File: src/rtl/ctrl_pipe.sv
// Pipeline control for a 5-stage in-order core: carries decoded control from ID
// through EX/MEM/WB and resolves load-use stalls, branch flushes and forwarding.
module ctrl_pipe #(
  parameter int CNT_W = 16
) (
  input  logic             clk,
  input  logic             rst_n,
  input  logic [4:0]       id_ex,
  input  logic [2:0]       id_m,
  input  logic [2:0]       id_wb,
  input  logic             id_valid,
  input  logic [4:0]       id_rs1,
  input  logic [4:0]       id_rs2,
  input  logic [4:0]       id_rd,
  input  logic             ex_zero,
  output logic             ex_alu_src_b,
  output logic [3:0]       ex_alu_op,
  output logic             mem_mem_write,
  output logic             wb_reg_write,
  output logic [1:0]       wb_mem_to_reg,
  output logic [4:0]       wb_rd,
  output logic             stall,
  output logic             flush_ifid,
  output logic             branch_taken,
  output logic [1:0]       fwd_a,
  output logic [1:0]       fwd_b,
  output logic [CNT_W-1:0] stall_cnt,
  output logic [CNT_W-1:0] flush_cnt
);

  typedef struct packed {
    logic       alu_src_b;
    logic [3:0] alu_op;
    logic       branch;
    logic       b_type;
    logic       mem_write;
    logic       reg_write;
    logic [1:0] mem_to_reg;
    logic [4:0] rs1;
    logic [4:0] rs2;
    logic [4:0] rd;
  } ex_reg_t;

  // Later stages keep only the fields still consumed downstream.
  typedef struct packed {
    logic       mem_write;
    logic       reg_write;
    logic [1:0] mem_to_reg;
    logic [4:0] rd;
  } mem_reg_t;

  typedef struct packed {
    logic       reg_write;
    logic [1:0] mem_to_reg;
    logic [4:0] rd;
  } wb_reg_t;

  ex_reg_t  ex_q, ex_d;
  mem_reg_t mem_q, mem_d;
  wb_reg_t  wb_q, wb_d;
  logic     load_use;

  function automatic logic [1:0] fwd_sel(input logic [4:0] rs, input mem_reg_t m,
                                         input wb_reg_t w);
    if (m.reg_write && m.rd != 5'd0 && m.rd == rs)      return 2'b10;
    else if (w.reg_write && w.rd != 5'd0 && w.rd == rs) return 2'b01;
    else                                                return 2'b00;
  endfunction

  assign load_use = id_valid && ex_q.reg_write && (ex_q.mem_to_reg == 2'b11) &&
                    (ex_q.rd != 5'd0) && ((ex_q.rd == id_rs1) || (ex_q.rd == id_rs2));

  assign branch_taken = ex_q.branch && (ex_q.b_type ? ex_zero : ~ex_zero);
  // A taken branch squashes the ID instruction, so its load-use stall is moot.
  assign stall        = load_use && !branch_taken;
  assign flush_ifid   = branch_taken;

  always_comb begin
    ex_d = '0;
    if (id_valid && !branch_taken && !load_use) begin
      ex_d.alu_src_b  = id_ex[4];
      ex_d.alu_op     = id_ex[3:0];
      ex_d.branch     = id_m[2];
      ex_d.b_type     = id_m[1];
      ex_d.mem_write  = id_m[0];
      ex_d.reg_write  = id_wb[2];
      ex_d.mem_to_reg = id_wb[1:0];
      ex_d.rs1        = id_rs1;
      ex_d.rs2        = id_rs2;
      ex_d.rd         = id_rd;
    end
  end

  always_comb begin
    mem_d            = '0;
    mem_d.mem_write  = ex_q.mem_write;
    mem_d.reg_write  = ex_q.reg_write;
    mem_d.mem_to_reg = ex_q.mem_to_reg;
    mem_d.rd         = ex_q.rd;
    wb_d             = '0;
    wb_d.reg_write   = mem_q.reg_write;
    wb_d.mem_to_reg  = mem_q.mem_to_reg;
    wb_d.rd          = mem_q.rd;
  end

  always_ff @(posedge clk or negedge rst_n) begin
    if (!rst_n) begin
      ex_q  <= '0;
      mem_q <= '0;
      wb_q  <= '0;
    end else begin
      ex_q  <= ex_d;
      mem_q <= mem_d;
      wb_q  <= wb_d;
    end
  end

  always_ff @(posedge clk or negedge rst_n) begin
    if (!rst_n) begin
      stall_cnt <= '0;
      flush_cnt <= '0;
    end else begin
      if (stall && !(&stall_cnt))      stall_cnt <= stall_cnt + 1'b1;
      if (flush_ifid && !(&flush_cnt)) flush_cnt <= flush_cnt + 1'b1;
    end
  end

  assign ex_alu_src_b  = ex_q.alu_src_b;
  assign ex_alu_op     = ex_q.alu_op;
  assign mem_mem_write = mem_q.mem_write;
  assign wb_reg_write  = wb_q.reg_write;
  assign wb_mem_to_reg = wb_q.mem_to_reg;
  assign wb_rd         = wb_q.rd;
  assign fwd_a         = fwd_sel(ex_q.rs1, mem_q, wb_q);
  assign fwd_b         = fwd_sel(ex_q.rs2, mem_q, wb_q);

endmodule
File: config.mk
export PLATFORM = asap7
export DESIGN_NAME = ctrl_pipe
export DESIGN_NICKNAME = d
export VERILOG_FILES = /design/src/rtl/ctrl_pipe.sv
export SDC_FILE = /design/constraint.sdc
export NUM_CORES = 1
export LEC_CHECK = 0
export ABC_AREA = 1
export BUFFER_PORTS_ARGS = -buffer_cell BUFx3_ASAP7_75t_R
export CAP_MARGIN = 40
export CORE_UTILIZATION = 47
export CORNER = TC
export CTS_CLUSTER_DIAMETER = 25
export DETAILED_ROUTE_END_ITERATION = 8
export GPL_TIMING_DRIVEN = 0
export HOLD_SLACK_MARGIN = 6.0
export PLACE_DENSITY = 0.77
export SLEW_MARGIN = 10
export SYNTH_ARGS = -nofsm -noshare
export SYNTH_HDL_FRONTEND = slang
export SYNTH_SLANG_ARGS = --single-unit
File: constraint.sdc
# times in ps, capacitances in fF
create_clock -name clk -period 730 [get_ports clk]
set_clock_uncertainty 20 [all_clocks]
set_input_delay 36.5 -clock clk [delete_from_list [all_inputs] [get_ports clk]]
set_output_delay 36.5 -clock clk [all_outputs]
set_load 3 [all_outputs]
==> impl_metrics.csv, run 1 <==
group,metric,value,unit
outcome,status,"complete, no violations",
floorplan,ios,83,
logic_synthesis,syn_inst,399,
worst_setup_path,critPathMaxStageDelay,81,ps
logic_synthesis,synth_area_leader_cell,"DFFASRHQNx1",
place,dpl_worst_slack,384.4,ps
pwr,ir_drop,0.001372,V
global_route,grt_use_total,8.229,%
floorplan,core.rowCount,42,
logic_synthesis,syn_area,61.38,µm²
worst_setup_path,arrival,305,ps
route,wl_m3,590,µm
place,gp_congestion,0.5538,
global_route,grt_pass1_wl,1.894,mm
route,drt_iter0_markers,50,
worst_setup_path,crit_fanout,5,
final_layout,top_register,"ex_q",
logic_synthesis,syn_avg_cell_area,0.1538,µm²
route,post_drt_wl_per_cell,1.532,µm
floorplan,coreArea,129.2,µm²
logic_synthesis,yosysSeqAreaShare,46.32,%
global_route,grt_pass1_vias,4220,
final_layout,areaGrowthSynthToFinish,34.54,%
timing,min_period,361.2,ps
clocking,clock_tree.htree_level_count,3,
timing,final_hold_viol_count,0,
place,dp.cells,641,
clocking,root_buffer,"BUFx4",
clocking,clock_path_buffers,2,
worst_setup_path,required,674,ps
timing,final.setup.tns,0,ps
route,dr.max_layer_used,"M5",
hold_path,worstHoldPathType,"primary input to async pin",
worst_setup_path,path_class,"register to primary output",
route,avgViaCountPerCell,5.589,
logic_synthesis,yosys_warnings,1,
pwr,seq_power_share,38.6,%
timing,rsz0062_at_grt,"no",
pwr,p_clk_share,31.7,%
route,drt-total-wl,1.132,mm
logic_synthesis,synth.area.top_cells,"DFFASRHQNx1 (46%), XOR2x2 (9.9%), OAI21x1 (8.7%)",
place,postPlaceCellArea,74.82,µm²
route,wl_m4,81,µm
global_route,grt_start_max_net_pins,34,
floorplan,fp.dieW,13.43,µm
pwr,switching_share,34.66,%
pwr,p_comb_share,29.7,%
clocking,clkTransAtPathRegs,23,ps
final_layout,fin_nets,680,
global_route,grt.overflow.total,0,
timing,relSlewSlack,68.05,%
pwr,switchingPower,0.09053,mW
timing,whs,12.77,ps
worst_setup_path,path_cells,"XNOR2x2, NOR2x1, INVx1, NOR2x1, OAI21x1, NOR2x2, BUFx3",
clocking,cts_buffers,9,
job,cap_violations,0,
final_layout,drive_above_1_share,47.18,%
pwr,intPower,0.1706,mW
worst_setup_path,cp-start-kind,"register",
clocking,cts_tree,"done",
logic_synthesis,yosys.area.top_type_share,46.32,%
final_layout,postLayoutCellArea,82.58,µm²
worst_setup_path,crit_path_frequent_cell,"NOR2x1",
worst_setup_path,cp_slowest_cell,"DFFASRHQNx1",
worst_setup_path,end_kind,"primary output",
floorplan,die_h,13.43,µm
route,drt-m2-wl,392,µm
route,drc_errors,0,
logic_synthesis,synth_cell_types,31,
final_layout,largest_register_ffs,21,
final_layout,antennaDiodeCount,0,
final_layout,finalNonFillerCells,739,
timing,fmax,2769,MHz
logic_synthesis,ys_ff_latch,75,
route,vias,4130,
place,dp_hpwl,824.7,µm
final_layout,reg_top3,"ex_q (21), flush_cnt (16), stall_cnt (16)",
floorplan,die_area,180.3,µm²
pwr,leakage,65.21,nW
timing,drv_slew,0,
clocking,cts.sinks,75,
clocking,clk_latency,64,ps
place,numPortBuffers,82,
floorplan,initial_core_util,47.51,%
timing,period_share,49.48,%
timing,finalSetupViolations,0,
pwr,p_per_area,3163,mW/mm²
route,ant_nets,0,
route,drt-pass1-iter-count,4,
timing,worstMarginPinSlew,102.3,ps
timing,layout_setup_ws,368.8,ps
==> worst paths after layout <==
check                                    startpoint                          to  slack (ps)  cells past startpoint
setup / recovery                  ex_q[2]$_DFF_PN0_                       stall         369                      7
hold / removal                                rst_n           ex_q[2]$_DFF_PN0_          13                      5
setup reg to reg           stall_cnt[0]$_DFFE_PN0P_   stall_cnt[10]$_DFFE_PN0P_         383                      9
hold reg to reg                  mem_q[5]$_DFF_PN0_  wb_mem_to_reg[0]$_DFF_PN0_          23                      1
max in group asynchronous                     rst_n    stall_cnt[0]$_DFFE_PN0P_         589                      6
min in group clk                           id_valid           ex_q[4]$_DFF_PN0_          14                      4
==> worst max-delay path, delay by kind of cell (launching register included) <==
| kind | cells | cell delay, ps |
|---|---|---|
| AOI/OAI and AO/OA | 1 | 22 |
| xor gates and xnor gates | 1 | 40 |
| buffers and inverters | 2 | 42 |
| DFF | 1 | 81 |
| and+or+nand+nor | 3 | 55 |
==> area by class of cell <==
cell class	instances	area, µm²
inverter	75	3.441
clock buffer	12	1.400
multi-input combinational	235	28.15
tap	84	2.449
sequential	75	28.43
fill	647	46.63
tie	75	3.281
clock inverter	4	0.3791
timing repair buffer	166	13.73
buffer	13	1.312
==> cells in the mapped netlist <==
cell,instances
OAI21x1,46
AO21x1,4
OA21x2,2
OR4x1,4
AOI21x1,4
INVx2,6
AND4x1,5
NAND3x1,7
BUFx6f,1
AND3x1,7
BUFx4f,1
NAND2x1,25
TIEHIx1,1
XNOR2x2,19
DFFASRHQNx1,75
INVx4,1
NOR2x1,20
NOR3x1,3
AND2x2,33
BUFx2,6
NOR2x2,4
NAND2x2,7
OR3x1,3
AND3x2,1
INVx3,1
BUFx3,4
NOR3x2,2
INVx1,67
BUFx12f,1
XOR2x2,38
OR5x1,1
==> kinds of logic after synthesis <==
logic type | count (synthesis) | share of synthesized area [%]
xor gates and xnor gates | 57 | 14.89
buffers and inverters | 88 | 7.743
and+or+nand+nor | 122 | 20.57
DFF | 75 | 46.32
AOI/OAI and AO/OA | 56 | 10.40
other | 1 | 0.07126
==> metal layers <==
layer	GRT usage [%]	vias to the layer above
M1	-	1636
M2	16.00	2238
M3	17.49	193
M4	2.663	63
M5	4.153	0
M6	0	0
M7	0	-
==> cells in the final DEF (no fill, tap or decap), types with 2 or more instances in the layout <==
cell	synthesis	layout
INVx1	67	67
DFFASRHQNx1	75	75
BUFx10	0	2
AOI21x1	4	4
XNOR2x2	19	19
AND2x2	33	33
BUFx4	0	9
OAI21x1	46	46
NAND3x1	7	7
NAND2x2	7	7
XOR2x2	38	38
INVx3	1	3
INVx6	0	2
TIEHIx1	1	75
BUFx2	6	89
NOR3x2	2	2
OR4x1	4	4
NOR2x2	4	4
NOR2x1	20	20
OR3x1	3	3
BUFx3	4	86
NAND2x1	25	25
AO21x1	4	4
NOR3x1	3	3
INVx2	6	6
AND3x1	7	7
AND4x1	5	5
OA21x2	2	2
BUFx12f	1	2
==> power groups by stage <==
stage	registers, mW	clock network [mW]	logic [mW]
final	0.101	0.0829	0.0776
after floorplan	0.102	0	0.0501
after detailed placement	0.103	0	0.0697
after CTS	0.101	0.0840	0.0774
after global routing	0.102	0.0885	0.0813
after global placement	0.103	0	0.0679
==> through the flow <==
step	utilization (%)	power [mW]
after floorplan	-	0.1522
after global placement	57.46	0.1709
after detailed placement	57.91	0.1732
after CTS	63.86	0.2623
after global routing	63.91	0.2714
final	63.91	0.2612
==> what timing repair did <==
item	4_1_cts	5_1_grt
hold buffers	81	1
endpoints found under the hold margin	101	1
resized for setup	0	0
setup buffers	0	0
Power figures use the tool's default switching activity.
==> run 2: changes to the inputs <==
Settings changed: ABC_AREA 1 to 0, PLACE_DENSITY 0.77 to 0.78.
Clock period 730 ps to 340 ps, I/O delays scaled along.
==> impl_metrics.csv, run 2 <==
group,metric,value,unit
clocking,clk_latency,65,ps
clocking,clock_tree.htree_level_count,3,
logic_synthesis,yosys.area.top_type_share,53.78,%
logic_synthesis,yosysSeqAreaShare,53.78,%
final_layout,areaGrowthSynthToFinish,48.62,%
worst_setup_path,reg2reg_slack,-2,ps
timing,final.setup.tns,-8.932,ps
worst_setup_path,arrival,310,ps
floorplan,die_h,12.61,µm
worst_setup_path,crit_fanout,4,
logic_synthesis,synth_flop_cell,"DFFASRHQNx1",
worst_setup_path,cp-start-kind,"register",
final_layout,antennaDiodeCount,0,
clocking,clock_path_buffers,2,
hold_path,min_to,"ex_q[4]$_DFF_PN0_",
logic_synthesis,synth_cell_types,33,
pwr,intPower,0.3840,mW
clocking,clkTransAtPathRegs,37,ps
timing,worstMarginPinSlew,97.21,ps
final_layout,reg_top3,"ex_q (21), flush_cnt (16), stall_cnt (16)",
logic_synthesis,synth.area.top_cells,"DFFASRHQNx1 (54%), XNOR2x2 (11%), INVx1 (5.5%)",
route,ant_nets,0,
logic_synthesis,syn_inst,322,
global_route,grt_pass1_wl,1.894,mm
pwr,p_comb_share,31.4,%
logic_synthesis,syn_area,52.87,µm²
final_layout,largest_register_ffs,21,
place,dp_hpwl,707.8,µm
place,numPortBuffers,82,
final_layout,final_common_cell,"BUFx2",
floorplan,fp.dieW,12.61,µm
worst_setup_path,r2r-end,"stall_cnt[10]$_DFFE_PN0P_",
logic_synthesis,ys_ff_latch,75,
worst_setup_path,required,303,ps
outcome,failed_checks,"negative setup slack",
logic_synthesis,yosys_warnings,1,
global_route,grt_use_total,9.326,%
timing,min_period,346.5,ps
final_layout,fillers,467,
clocking,cts_buffers,9,
global_route,grt_pass1_vias,4012,
clocking,root_buffer,"BUFx2",
worst_setup_path,cp_slowest_cell,"DFFASRHQNx1",
final_layout,fin_nets,659,
logic_synthesis,synth.top_cells.by_count,"DFFASRHQNx1 (75), INVx1 (67), XNOR2x2 (37), AND2x2 (29), XNOR2x1 (13)",
place,dp.cells,556,
worst_setup_path,path_buf_inv,1,
clocking,cts_tree,"done",
pwr,p_clk_share,27.0,%
floorplan,coreArea,108.0,µm²
timing,finalSetupViolations,3,
job,cap_violations,0,
pwr,leakage,65.28,nW
pwr,switchingPower,0.1898,mW
pwr,ir_drop,0.002998,V
route,drt-total-wl,1.184,mm
timing,relSlewSlack,69.62,%
floorplan,die_area,158.9,µm²
hold_path,hold_path.startpoint,"id_valid",
timing,drv_slew,0,
place,gp_congestion,0.5573,
logic_synthesis,synth_area_leader_cell,"DFFASRHQNx1",
route,avgViaCountPerCell,5.668,
logic_synthesis,syn_avg_cell_area,0.1642,µm²
worst_setup_path,cp_top_family,"simple AND/OR/NAND/NOR gates",
timing,final_hold_viol_count,0,
timing,layout_setup_ws,-6.518,ps
worst_setup_path,critPathMaxStageDelay,81,ps
hold_path,min_path_cells,4,
pwr,switching_share,33.07,%
outcome,status,"finished with violations",
route,drt_iter0_markers,55,
route,post_drt_wl_per_cell,1.668,µm
worst_setup_path,r2r_start,"ex_q[2]$_DFF_PN0_",
final_layout,drive_above_1_share,54.42,%
final_layout,mostFrequentLayoutCells,"BUFx2 (131), BUFx3 (106), DFFASRHQNx1 (75), TIEHIx1 (75), INVx1 (67)",
route,vias,4024,
logic_synthesis,synth.most_common_cell,"DFFASRHQNx1",
final_layout,finalNonFillerCells,710,
timing,period_share,101.9,%
floorplan,ios,83,
worst_setup_path,path_class,"register to primary output",
route,drt-pass1-iter-count,2,
worst_setup_path,worstRegToRegCells,6,
worst_setup_path,crit_start,"ex_q[2]$_DFF_PN0_",
hold_path,worstHoldPathType,"primary input to register",
global_route,grt.overflow.total,0,
logic_synthesis,synthArstFlopShare,100.0,%
floorplan,initial_core_util,48.93,%
global_route,grt_start_max_net_pins,33,
worst_setup_path,end_kind,"primary output",
timing,fmax,2886,MHz
route,drc_errors,0,
pwr,seq_power_share,41.6,%
floorplan,core.rowCount,38,
clocking,cts.sinks,75,
worst_setup_path,path_cells,"XNOR2x2, OR5x1, NAND2x1, AND2x2, BUFx6f",
final_layout,top_register,"ex_q",
pwr,p_per_area,7303,mW/mm²
timing,rsz0062_at_grt,"yes",
[run 2: cell count changes after synthesis, sizes merged, moves of 8 or more]
cell and delta:
NAND2 -27, INV -8, XOR2 -32, NOR2 -15, OR4 +8, XNOR2 +31, OR5 +8, OAI21 -43
[run 2: power by group through the flow]
stage               Combinational [mW]  Sequential, mW  Clock, mW
global route                     0.188           0.240      0.163
floorplan                       0.0932           0.246          0
detailed placement               0.138           0.250          0
finish                           0.180           0.238      0.155
CTS                              0.171           0.239      0.155
global placement                 0.134           0.249          0
[run 2: layer usage]
metal | vias up | track usage (%) | wire, µm
M6 | 0 | 0 | 0
M3 | 264 | 20.13 | 626
M1 | 1520 | - | -
M7 | - | 0 | 0
M4 | 75 | 3.476 | 113
M2 | 2165 | 16.62 | 359
M5 | 0 | 5.547 | 85
[run 2: what timing repair did]
action | 4_1_cts | 5_1_grt
resized for setup | 2 | 3
hold buffers | 115 | 1
setup buffers | 9 | 16
pin swaps | 5 | 7
endpoints found under the setup margin | 17 | 38
hold endpoints to repair | 103 | 1
[run 2: through the flow]
| stage | setup slack [ps] | hold WS, ps | instance area [µm²] | util, % | power, mW |
|---|---|---|---|---|---|
| final | -6.518 | 10.13 | 78.57 | 72.73 | 0.5738 |
| after global routing | -17.72 | 6.639 | 78.57 | 72.73 | 0.5914 |
| after CTS | -4.423 | 8.422 | 77.11 | 71.38 | 0.5643 |
| after detailed placement | -13.53 | 4.293 | 66.13 | 61.21 | 0.3874 |
| after global placement | -11.46 | 19.18 | 65.49 | 60.62 | 0.3827 |
| after floorplan | 8.353 | -24.16 | 56.10 | - | 0.3392 |
[run 2: logic make-up (layout without fill, tap and decap cells)]
group / Yosys count / after routing / share of synthesized area [%]
AND/OR/NAND/NOR: 100 / 100 / 18.78
buffers and inverters: 80 / 318 / 7.832
flip-flops: 75 / 75 / 53.78
XOR/XNOR: 56 / 56 / 17.35
AO/OA/AOI/OAI: 10 / 10 / 2.179
other: 1 / 75 / 0.08274
[run 2: area by class of cell]
class / instances / area, µm² / area share, %
Tie cell: 75 / 3.281 / 4.175
Inverter: 67 / 2.931 / 3.730
Clock buffer: 13 / 1.283 / 1.633
Multi-Input combinational cell: 166 / 20.62 / 26.24
Tap cell: 76 / 2.216 / 2.821
Clock inverter: 3 / 0.2333 / 0.2969
Sequential cell: 75 / 28.43 / 36.18
Buffer: 10 / 1.006 / 1.280
Timing Repair Buffer: 225 / 18.57 / 23.64
[run 2: worst max path at each step]
stage                                endpoint  slack (ps)  cells after the start
detailed placement   stall_cnt[4]$_DFFE_PN0P_         -14                      6
floorplan            stall_cnt[4]$_DFFE_PN0P_           8                      6
global placement     stall_cnt[4]$_DFFE_PN0P_         -11                      6
CTS                 stall_cnt[10]$_DFFE_PN0P_          -4                      6
finish                                  stall          -7                      5
global route                            stall         -18                      5
[run 2: worst min-delay path, cell delays in order]
cell     delay, ps
BUFx3           15
OA211x2         44
AND2x2          24
BUFx2           17
==> run 3: changes to the inputs <==
==> constraint.sdc (replaced) <==
# times in ps, capacitances in fF
create_clock -name clk -period 340 [get_ports clk]
set_clock_uncertainty 20 [all_clocks]
set_input_delay 51 -clock clk [delete_from_list [all_inputs] [get_ports clk]]
set_output_delay 51 -clock clk [all_outputs]
set_load 3 [all_outputs]
==> impl_metrics.csv, run 3 (synthesized netlist as in run 2, its figures left out) <==
group,metric,value,unit
clocking,root_buffer,"BUFx2",
worst_setup_path,crit_fanout,4,
floorplan,die_h,12.61,µm
final_layout,areaGrowthSynthToFinish,45.70,%
floorplan,fp.dieW,12.61,µm
timing,final.setup.tns,-197.9,ps
final_layout,drive_above_1_share,50.93,%
final_layout,multi_input_area,22.03,µm²
place,gp_congestion,0.5573,
timing,period_share,110.3,%
pwr,p_per_area,7374,mW/mm²
clocking,cts.sinks,75,
timing,layout_setup_ws,-35.08,ps
global_route,grt_start_max_net_pins,33,
final_layout,final_common_cell,"BUFx3",
final_layout,top_register,"ex_q",
worst_setup_path,worstRegToRegCells,8,
outcome,failed_checks,"negative setup slack",
global_route,grt_pass1_wl,1.668,mm
hold_path,min_path_cells,4,
place,numPortBuffers,82,
final_layout,fin_nets,614,
route,wl_m3,552,µm
route,ant_nets,0,
final_layout,antennaDiodeCount,0,
final_layout,mostFrequentLayoutCells,"BUFx3 (106), BUFx2 (82), DFFASRHQNx1 (75), TIEHIx1 (75), INVx1 (67)",
place,dp.cells,556,
floorplan,initial_core_util,48.93,%
floorplan,coreArea,108.0,µm²
place,dpl_worst_slack,-13.53,ps
floorplan,die_area,158.9,µm²
worst_setup_path,end_kind,"primary output",
clocking,clock_path_buffers,2,
final_layout,finalNonFillerCells,665,
global_route,grt_pass1_vias,3664,
final_layout,fin_util,71.30,%
floorplan,core.rowCount,38,
clocking,clkTransAtPathRegs,34,ps
place,postPlaceCellArea,66.13,µm²
final_layout,postLayoutCellArea,77.03,µm²
final_layout,reg_top3,"ex_q (21), flush_cnt (16), stall_cnt (16)",
clocking,cts_buffers,9,
route,drt-m2-wl,350,µm
timing,fmax,2666,MHz
route,drc_errors,0,
timing,relSlewSlack,76.48,%
job,cap_violations,0,
final_layout,seq_area,28.43,µm²
pwr,p_total,0.5680,mW
timing,worstMarginPinSlew,75.26,ps
worst_setup_path,cp-start-kind,"register",
pwr,ir_drop,0.003240,V
final_layout,largest_register_ffs,21,
route,vias,3782,
route,drt-pass1-iter-count,4,
route,drt-total-wl,1.058,mm
clocking,clock_tree.htree_level_count,3,
route,avgViaCountPerCell,5.687,
timing,drv_slew,0,
worst_setup_path,arrival,304,ps
clocking,cts_tree,"done",
timing,min_period,375.1,ps
hold_path,worstHoldPathType,"primary input to register",
final_layout,fillers,477,
clocking,clk_latency,65,ps
timing,rsz0062_at_grt,"yes",
route,post_drt_wl_per_cell,1.591,µm
timing,finalSetupViolations,18,
global_route,grt_use_total,8.053,%
global_route,grt.overflow.total,0,
pwr,leakage,65.14,nW
place,dp_hpwl,707.8,µm
route,drt_iter0_markers,43,
worst_setup_path,required,269,ps
outcome,status,"finished with violations",
floorplan,ios,83,
timing,whs,13.48,ps
route,wl_m4,100,µm
timing,final_hold_viol_count,0,
worst_setup_path,path_class,"register to primary output",
run 3: changes by cell type in the layout (fill, tap and decap cells not counted), moves of 5 or more:
cell | previous run | this run
BUFx6f | 5 | 10
AND2x2 | 29 | 16
AND3x2 | 6 | 0
BUFx2 | 131 | 82
AND3x4 | 0 | 6
AND2x4 | 1 | 14
run 3: final timing paths:
| check | startpoint | endpoint | slack [ps] |
|---|---|---|---|
| max reg2reg | ex_q[2]$_DFF_PN0_ | stall_cnt[11]$_DFFE_PN0P_ | -18 |
| min | id_rd[0] | ex_q[0]$_DFF_PN0_ | 13 |
| min in group asynchronous | rst_n | wb_rd[3]$_DFF_PN0_ | 20 |
| max in group asynchronous | rst_n | mem_q[6]$_DFF_PN0_ | 231 |
| max | ex_q[0]$_DFF_PN0_ | stall | -35 |
| min reg2reg | mem_q[5]$_DFF_PN0_ | wb_mem_to_reg[0]$_DFF_PN0_ | 23 |
run 3: worst max-delay path: stages, from the launching register on:
cell and delay (ps):
DFFASRHQNx1 77, XNOR2x2 41, OR5x1 58, NAND2x1 21
AND2x2 24, BUFx6f 18
run 3: cell type report:
cell class                 instances  area share, %
sequential                        75          36.91
timing repair buffer             180          20.23
tie                               75          4.259
inverter                          67          3.805
tap                               76          2.877
clock buffer                      13          1.666
multi-input combinational        166          28.60
clock inverter                     3         0.3029
buffer                            10          1.344
run 3: repair_timing:
item	4_1_cts	5_1_grt
pin swaps	8	7
setup endpoints to repair	21	43
setup buffers	17	9
gates resized for setup	16	19
cloned	1	2
hold endpoints to repair	94	11
hold buffers	56	11
run 3: power by group:
| part | switching (mW) | internal (mW) | total, mW |
|---|---|---|---|
| clock | 0.0897 | 0.0650 | 0.155 |
| sequential | 0.0191 | 0.219 | 0.238 |
| combinational | 0.0787 | 0.0964 | 0.175 |
| total | 0.188 | 0.380 | 0.568 |
run 3: per-layer routing:
| metal | track usage [%] | share of wire (%) | vias up |
|---|---|---|---|
| M2 | 15.50 | 33 | 2054 |
| M6 | 0 | 0 | 0 |
| M1 | - | - | 1428 |
| M3 | 16.92 | 52 | 242 |
| M7 | 0 | 0 | - |
| M5 | 3.537 | 5.1 | 0 |
| M4 | 3.600 | 9.5 | 58 |
